<file path="src/rtl/bnn_stream_pkg.sv">
// Shared helpers for the bnn_fcc image input stream.
//   elements()  - pixels carried per output beat
//   keep_mask() - byte-enable mask for a beat holding num_slots pixels
//   MAX_KEEP_W  - widest keep vector keep_mask() can describe
package bnn_stream_pkg;

    localparam int unsigned MAX_KEEP_W = 128;

    function automatic int unsigned elements(input int unsigned bus_w,
                                             input int unsigned data_w);
        return bus_w / data_w;
    endfunction

    // Low num_slots*bytes_per_pixel bits set, everything at or above keep_w clear.
    function automatic logic [MAX_KEEP_W-1:0] keep_mask(input int unsigned num_slots,
                                                        input int unsigned bytes_per_pixel,
                                                        input int unsigned keep_w);
        logic [MAX_KEEP_W-1:0] mask;
        mask = '0;
        for (int unsigned i = 0; i < MAX_KEEP_W; i++) begin
            mask[i] = (i < keep_w) && (i < num_slots * bytes_per_pixel);
        end
        return mask;
    endfunction

endpackage

</file>
<file path="src/rtl/bnn_image_packer.sv">
// Packs a pixel stream into INPUT_BUS_WIDTH AXI-stream beats for bnn_fcc.
// Lowest pixel goes in the lowest bits; tlast marks the final beat of each
// image, and keep trims a partial final beat. Images never share a beat.
// Ports:
//   clk, rst                       clock, asynchronous active-high reset
//   pixel_valid/ready/data         pixel input handshake
//   data_out_valid/ready           beat output handshake
//   data_out_data/keep/last        beat payload
//   image_done                     pulse the cycle after the last beat transfers
module bnn_image_packer
    import bnn_stream_pkg::*;
#(
    parameter int unsigned INPUT_DATA_WIDTH = 8,
    parameter int unsigned INPUT_BUS_WIDTH  = 64,
    parameter int unsigned IMAGE_PIXELS     = 784
) (
    input  logic                         clk,
    input  logic                         rst,
    input  logic                         pixel_valid,
    output logic                         pixel_ready,
    input  logic [INPUT_DATA_WIDTH-1:0]  pixel_data,
    output logic                         data_out_valid,
    input  logic                         data_out_ready,
    output logic [INPUT_BUS_WIDTH-1:0]   data_out_data,
    output logic [INPUT_BUS_WIDTH/8-1:0] data_out_keep,
    output logic                         data_out_last,
    output logic                         image_done
);

    localparam int unsigned ELEMENTS        = elements(INPUT_BUS_WIDTH, INPUT_DATA_WIDTH);
    localparam int unsigned BYTES_PER_PIXEL = INPUT_DATA_WIDTH / 8;
    localparam int unsigned KEEP_W          = INPUT_BUS_WIDTH / 8;
    localparam int unsigned SLOT_W          = (ELEMENTS > 1) ? $clog2(ELEMENTS) : 1;
    localparam int unsigned PIX_W           = (IMAGE_PIXELS > 1) ? $clog2(IMAGE_PIXELS) : 1;

    if (INPUT_DATA_WIDTH == 0 || (INPUT_DATA_WIDTH % 8) != 0 ||
        INPUT_BUS_WIDTH < INPUT_DATA_WIDTH ||
        (INPUT_BUS_WIDTH % INPUT_DATA_WIDTH) != 0 ||
        KEEP_W > MAX_KEEP_W || IMAGE_PIXELS < 1) begin : g_param_check
        $fatal(1, "bnn_image_packer: illegal width/pixel parameters");
    end

    typedef struct packed {
        logic [INPUT_BUS_WIDTH-1:0] data;
        logic [KEEP_W-1:0]          keep;
        logic                       last;
    } beat_t;

    logic [SLOT_W-1:0]          slot_q, slot_d;
    logic [PIX_W-1:0]           pix_q, pix_d;
    // Full bus width so the completing pixel can simply be OR-ed in; the top
    // slot is never written and stays zero.
    logic [INPUT_BUS_WIDTH-1:0] buf_q, buf_d;
    beat_t                      beat_q, beat_d;
    logic                       valid_q, valid_d;
    logic                       done_q, done_d;

    logic                       last_pixel;
    logic                       completing;
    logic                       accept;
    logic                       transfer;
    logic [31:0]                shamt;

    always_comb begin
        last_pixel  = (pix_q == PIX_W'(IMAGE_PIXELS - 1));
        completing  = (slot_q == SLOT_W'(ELEMENTS - 1)) || last_pixel;
        // Only a completing pixel needs the output register, so it alone can stall.
        pixel_ready = !rst && (!valid_q || data_out_ready || !completing);
        accept      = pixel_valid && pixel_ready;
        transfer    = valid_q && data_out_ready;
        shamt       = 32'(slot_q) * INPUT_DATA_WIDTH;

        slot_d  = slot_q;
        pix_d   = pix_q;
        buf_d   = buf_q;
        beat_d  = beat_q;
        valid_d = valid_q && !data_out_ready;
        done_d  = transfer && beat_q.last;

        if (accept) begin
            if (completing) begin
                beat_d.data = buf_q | (INPUT_BUS_WIDTH'(pixel_data) << shamt);
                beat_d.keep = KEEP_W'(keep_mask(32'(slot_q) + 32'd1, BYTES_PER_PIXEL, KEEP_W));
                beat_d.last = last_pixel;
                valid_d     = 1'b1;
                slot_d      = '0;
                pix_d       = last_pixel ? '0 : pix_q + PIX_W'(1);
                buf_d       = '0;
            end else begin
                buf_d[shamt +: INPUT_DATA_WIDTH] = pixel_data;
                slot_d = slot_q + SLOT_W'(1);
                pix_d  = pix_q + PIX_W'(1);
            end
        end
    end

    always_ff @(posedge clk or posedge rst) begin
        if (rst) begin
            slot_q  <= '0;
            pix_q   <= '0;
            buf_q   <= '0;
            beat_q  <= '0;
            valid_q <= 1'b0;
            done_q  <= 1'b0;
        end else begin
            slot_q  <= slot_d;
            pix_q   <= pix_d;
            buf_q   <= buf_d;
            beat_q  <= beat_d;
            valid_q <= valid_d;
            done_q  <= done_d;
        end
    end

    assign data_out_valid = valid_q;
    assign data_out_data  = beat_q.data;
    assign data_out_keep  = beat_q.keep;
    assign data_out_last  = beat_q.last;
    assign image_done     = done_q;

endmodule
</file>
<file path="config.mk">
export PLATFORM = ihp-sg13g2
export DESIGN_NAME = bnn_image_packer
export DESIGN_NICKNAME = d
export VERILOG_FILES = /design/src/rtl/bnn_stream_pkg.sv /design/src/rtl/bnn_image_packer.sv
export SDC_FILE = /design/constraint.sdc
export NUM_CORES = 1
export LEC_CHECK = 0
export BUFFER_PORTS_ARGS = -buffer_cell sg13g2_buf_2
export CAP_MARGIN = 20
export CORE_MARGIN = 22
export CORE_UTILIZATION = 57
export DETAILED_ROUTE_END_ITERATION = 10
export MAX_ROUTING_LAYER = Metal4
export PLACE_DENSITY = 0.88
export REMOVE_ABC_BUFFERS = 1
export SLEW_MARGIN = 0
export SYNTH_ARGS = -nofsm -noshare
export SYNTH_HDL_FRONTEND = slang
export SYNTH_SLANG_ARGS = --single-unit
</file>
<file path="constraint.sdc">
create_clock -name clk -period 4.3 [get_ports clk]
set_input_delay 0.215 -clock clk [delete_from_list [all_inputs] [get_ports clk]]
set_output_delay 0.215 -clock clk [all_outputs]
set_load 0.03 [all_outputs]
</file>
==> qor.txt, run 1 <==
final core utilization - 0.6830
Simple-Gate Fraction of Synth Area - 0.1611
die height - 189.2 µm
initial core utilization - 0.5772
Final HPWL DP - 17.56 mm
crit path time final - 2.181 ns
tap cells - 0
Vias - 5,422
Tot GR Track Use - 0.1270
CP Buf/Inv Count - 6
vias per inst - 6.556
Worst Hold Class - in -> reg
routed len/inst - 29.55 µm
failing checks - max-fanout violations
count leader, synth - dfrbpq_1
Routed Antenna Nets - 0
Synth Register Bits - 144
CTS tree - done
Synth Warn # - 1
Layout Cells excl Fill - 827
WS Path Type - reg -> reg
Synth Cell Area - 12,020 µm²
Synth cell types - 35
hold path startpoint - data_out_ready
DRT Pass-1 Iters - 4
Max-Cap Viols - 0
critical path peak fanout - 8
FF-to-FF setup slack - 2.12 ns
Critical Path Most Common Cell - buf_1
final hold vios - 0
worst skew pair latency - 0.37 ns
RSZ-0062 raised after global routing - no
top cells by area, synth - dfrbpq_1 59%, o21ai_1 7.3%, nand2_1 7.0%
Max VDD drop - 9.602 mV
final RePlAce weighted congestion - 0.6490
Max stage delay on crit path - 0.25 ns
crit path setup slack, layout - 2.119 ns
max-fanout violation count - 1
vias in the first global route - 5,551
diode count - 0
startpoint types - flip-flop
area grow syn2layout - 18.33%
pwr/cell area - 390.1 nW/µm²
synthesized-area fraction occupied by xor and xnor cells - 0.01087
Data required, critical path - 4.53 ns
slew margin rel. - 0.7174
count of final setup violators - 0
overall power - 5548 µW
delay-heaviest family, CP - buffers and inverters
initial drt markers - 328
Place WS - 2.080 ns
Clock Skew - 0.01143 ns
CTS max path bufs - 3
slowest CP cell - nand2b_1
PostCTS Resize Cnt - 0
Root Buffer - buf_8
Synth area leader - dfrbpq_1
CP Capture Type - flip-flop
largest family of logic cells by synthesized area - simple AND/OR/NAND/NOR gates
first-pass GRT wire length - 37.92 mm
antenna violations before repair - 0
layout cell share with drive strength beyond 1 - 0.1826
Final Max Tran Viols - 0
# IOs - 88
sequential area share after synthesis - 0.5870
Lkg Pwr - 0.5320 µW
Commonest cells post-synth - 144 x dfrbpq_1, 116 x nand2_1, 97 x o21ai_1
Tcrit/Tclk final - 0.5072
overall routed net length - 24.44 mm
status - finished with violations
max frequency - 0.4585 GHz
gr ovfl total - 0
r2r startpoint - data_out_valid
H-Tree Depth - 5
largest net degree at the start of global routing - 17
DRC - 0
Die X - 189.2 µm
CP Launch Point - data_out_valid
Num CTS Buffers - 49
Port Buffers - 87
FP Rows - 38
Core Region - 20,820 µm²
critical path, cell by cell - nand2b_1 > nand2_1 > a21o_1 > buf_1 > buf_1 > buf_1 > buf_1 > buf_1 > buf_1 > nand2_1 > o21ai_1
die area - 35,800 µm²
fillers - 902
placed cells - 762
multiplexer area fraction after synthesis - 0.02868
CTS clock-pin slew for the worst setup and hold paths - 0.02 ns
hold bufs inserted after CTS - 0
clk sinks - 144
Worst Tran Pin Value - 0.7086 ns
Post-Syn Instances - 664
top cell type's share of synthesized area - 0.5870
Post-CTS Setup Bufs - 0
compound-gate portion of the synthesized area - 0.1507
Final nets - 825
ys flop type - dfrbpq_1
worst path arrival time - 2.41 ns
TNS Setup - 0 ns
Syn Area/Cell - 18.10 µm²
-- worst register-to-register path: cells and delay by family, from the launching register on --
kind / cells / stage delay [ns]
AO/OA/AOI/OAI: 2 / 0.24
buffers and inverters: 6 / 1.05
flip-flops: 1 / 0.22
AND/OR/NAND/NOR: 3 / 0.56
-- layout make-up --
type                       count  area, µm²  share of cell area
timing repair buffer         155       1283             0.09020
clock buffer                  49       1504              0.1058
sequential                   144       7054              0.4960
clock inverter                16      87.09            0.006124
inverter                      13      70.76            0.004976
multi-input combinational    450       4222              0.2969
-- path summary, 6_finish.rpt --
| path | end | cells past startpoint |
|---|---|---|
| worst max-delay path | data_out_data[40] | 11 |
| worst min-delay path | image_done | 2 |
| worst max register to register | data_out_data[40] | 11 |
| worst min register to register | pix_q[3] | 1 |
| max in group asynchronous | data_out_data[0] | 6 |
| min in group asynchronous | buf_q[39] | 2 |
-- placed cells by master (no fill, tap or decap), types with 3 or more instances in the layout --
master,n
inv_1,29
nand3_1,12
o21ai_1,97
nor2b_1,10
nor3_2,3
and2_1,22
nor3_1,6
xnor2_1,5
mux2_1,19
nor2_1,37
a21o_1,21
buf_1,68
buf_16,16
buf_2,87
nand4_1,5
buf_8,33
and3_1,4
a21oi_1,70
xor2_1,4
dfrbpq_1,144
nand2_1,116
-- stage by stage --
| stage | area (µm²) | hold WS [ns] |
|---|---|---|
| 2_1_floorplan | 11350 | 0.2561 |
| 3_3_place_gp | 12630 | 0.2701 |
| 3_5_place_dp | 12630 | 0.2749 |
| 4_1_cts | 14220 | 0.02959 |
| 5_1_grt | 14220 | 0.02466 |
| 6_report | 14220 | 0.04660 |
-- metal layers --
| metal | wire (µm) | share of wire | global-route usage |
|---|---|---|---|
| Metal5 | 0 | 0 | - |
| Metal4 | 1232 | 0.050 | 0.003507 |
| Metal2 | 13130 | 0.54 | 0.2405 |
| Metal3 | 10070 | 0.41 | 0.1347 |
-- flip-flops by register name, summed over array words and instances (netlist names) --
signal,cells
data_out_keep,8
image_done,1
slot_q,3
pix_q,10
data_out_valid,1
data_out_last,1
buf_q,56
data_out_data,64
-- kinds of logic after synthesis --
group,Yosys count
xor+xnor,9
simple gates,232
buf+inv,70
mux,19
flops,144
compound gates,190
-- where the power goes --
| part | total (µW) | switching (µW) | internal, µW |
|---|---|---|---|
| sequential | 2720 | 190 | 2530 |
| combinational | 1250 | 826 | 421 |
| clock | 1580 | 472 | 1110 |
Power figures use the tool's default switching activity.
==> inputs of run 2 (changes only) <==
--- a/config.mk
+++ b/config.mk
@@ -8,10 +8,10 @@
 export BUFFER_PORTS_ARGS = -buffer_cell sg13g2_buf_2
 export CAP_MARGIN = 20
 export CORE_MARGIN = 22
-export CORE_UTILIZATION = 57
+export CORE_UTILIZATION = 52
 export DETAILED_ROUTE_END_ITERATION = 10
 export MAX_ROUTING_LAYER = Metal4
-export PLACE_DENSITY = 0.88
+export PLACE_DENSITY = 0.84
 export REMOVE_ABC_BUFFERS = 1
 export SLEW_MARGIN = 0
 export SYNTH_ARGS = -nofsm -noshare
==> constraint.sdc (replaced) <==
create_clock -name clk -period 1.9 [get_ports clk]
set_input_delay 0.095 -clock clk [delete_from_list [all_inputs] [get_ports clk]]
set_output_delay 0.095 -clock clk [all_outputs]
set_load 0.03 [all_outputs]
==> run 2 against run 1 <==
Compared with the run above: the flow still finishes with violations (max-fanout violations); critical path type unchanged; largest power group unchanged; die area increased by 7.3%; largest cell class unchanged; maximum frequency increased by 29%; sequential power increased by 130%; hold slack got worse by 0.037 ns; cell count increased by 1.8%; total power increased by 130%; wire length increased by 0.32%.
==> qor.txt, run 2 (synthesized netlist as in run 1, its figures left out) <==
Tot GR Track Use - 0.1193
CTS max path bufs - 3
final hold vios - 0
CTS clock-pin slew for the worst setup and hold paths - 0.03 ns
Seq. cell area - 7054 µm²
placed cells - 768
initial drt markers - 324
layout cell share with drive strength beyond 1 - 0.1805
Root Buffer - buf_8
WS Path Type - reg -> reg
Final nets - 840
vias per inst - 6.610
DRC - 0
Max stage delay on crit path - 0.29 ns
max frequency - 0.5906 GHz
tap cells - 0
slew margin rel. - 0.7378
first-pass GRT wire length - 38.83 mm
CTS tree - done
clk sinks - 144
crit path time final - 1.693 ns
PostCTS Resize Cnt - 0
gr ovfl total - 0
Num CTS Buffers - 49
area grow syn2layout - 19.93%
Multi-input gate area - 4222 µm²
Final HPWL DP - 17.87 mm
DRT Pass-1 Iters - 5
status - finished with violations
# IOs - 88
Hold WS - 0.009522 ns
max-fanout violation count - 1
vias in the first global route - 5,701
Port Buffers - 87
RSZ-0062 raised after global routing - no
Die X - 196.0 µm
routed len/inst - 29.12 µm
FP Rows - 40
Max VDD drop - 13.39 mV
Core Region - 22,930 µm²
largest net degree at the start of global routing - 17
die area - 38,430 µm²
overall routed net length - 24.52 mm
critical path, cell by cell - nand4_1 > or3_1 > a21o_1 > buf_2 > buf_1 > buf_1 > nand2_1 > o21ai_1
Worst Tran Pin Value - 0.6573 ns
Lkg Pwr - 0.6455 µW
H-Tree Depth - 5
antenna violations before repair - 0
Data required, critical path - 2.14 ns
CP Capture Type - flip-flop
worst path arrival time - 1.93 ns
most frequent cells in the layout - 144 x dfrbpq_1, 116 x nand2_1, 97 x o21ai_1
diode count - 0
pwr/cell area - 874.2 nW/µm²
Final Max Tran Viols - 0
worst skew pair latency - 0.37 ns
Worst Hold Class - in -> async
final RePlAce weighted congestion - 0.6529
die height - 196.0 µm
startpoint types - flip-flop
commonest non-fill, non-tap cell in the layout - dfrbpq_1
Critical Path Most Common Cell - buf_1
overall power - 12,600 µW
fillers - 1,084
count of final setup violators - 0
number of flip-flops in the largest register - 64
Routed Antenna Nets - 0
slowest CP cell - or3_1
Tcrit/Tclk final - 0.8912
Layout Cells excl Fill - 842
Max-Cap Viols - 0
Vias - 5,566
initial core utilization - 0.5241
critical path peak fanout - 8
failing checks - max-fanout violations
Clock Skew - 0.008412 ns
[run 2: repair_timing]
item                                    in CTS  in global routing
hold buffers                                 9                  0
setup buffers                                0                  0
endpoints found under the hold margin       13                  0
endpoints found under the setup margin       0                  0
[run 2: stage by stage]
stage	setup slack [ns]	cell area, µm²	util	setup TNS (ns)
2_1_floorplan	-1.923	11350	-	-251.00
3_3_place_gp	0.3513	12680	0.5527	0
3_5_place_dp	0.2256	12680	0.5527	0
4_1_cts	0.2327	14410	0.6285	0
5_1_grt	0.1310	14410	0.6285	0
6_report	0.2068	14410	0.6285	0
[run 2: final timing paths]
check	startpoint	slack (ns)	cells after the start	end
max in group asynchronous	rst	0.92	6	data_out_data[15]
worst max register to register	pix_q[1]	0.21	8	data_out_data[3]
worst max-delay path	pix_q[1]	0.21	8	data_out_data[3]
worst min-delay path	rst	0.01	2	pix_q[7]
worst min register to register	data_out_data[27]	0.28	2	data_out_data[27]
min in group clk	pixel_valid	0.05	4	pix_q[0]
[run 2: layout make-up]
| class | count | area share |
|---|---|---|
| Inverter | 13 | 0.004909 |
| Clock buffer | 49 | 0.1044 |
| Timing Repair Buffer | 170 | 0.1023 |
| Multi-Input combinational cell | 450 | 0.2929 |
| Sequential cell | 144 | 0.4894 |
| Clock inverter | 16 | 0.006042 |
[run 2: power breakdown]
part	switching (µW)	internal [µW]
Clock	1090	2520
Sequential	435	5720
Combinational	1870	969
[run 2: layer usage]
layer,track usage,part of all wire,wire (µm),vias to the layer above
Metal4,0.001502,0.040,976,0
Metal3,0.1313,0.43,10480,175
Metal1,-,-,-,2694
Metal2,0.2217,0.53,13060,2697
Metal5,-,0,0,-
[run 2: worst max-delay path: cells and delay by family, from the launching register on]
family	cells	cell delay, ns
simple gates	3	0.62
flops	1	0.21
compound gates	2	0.27
buf+inv	3	0.46
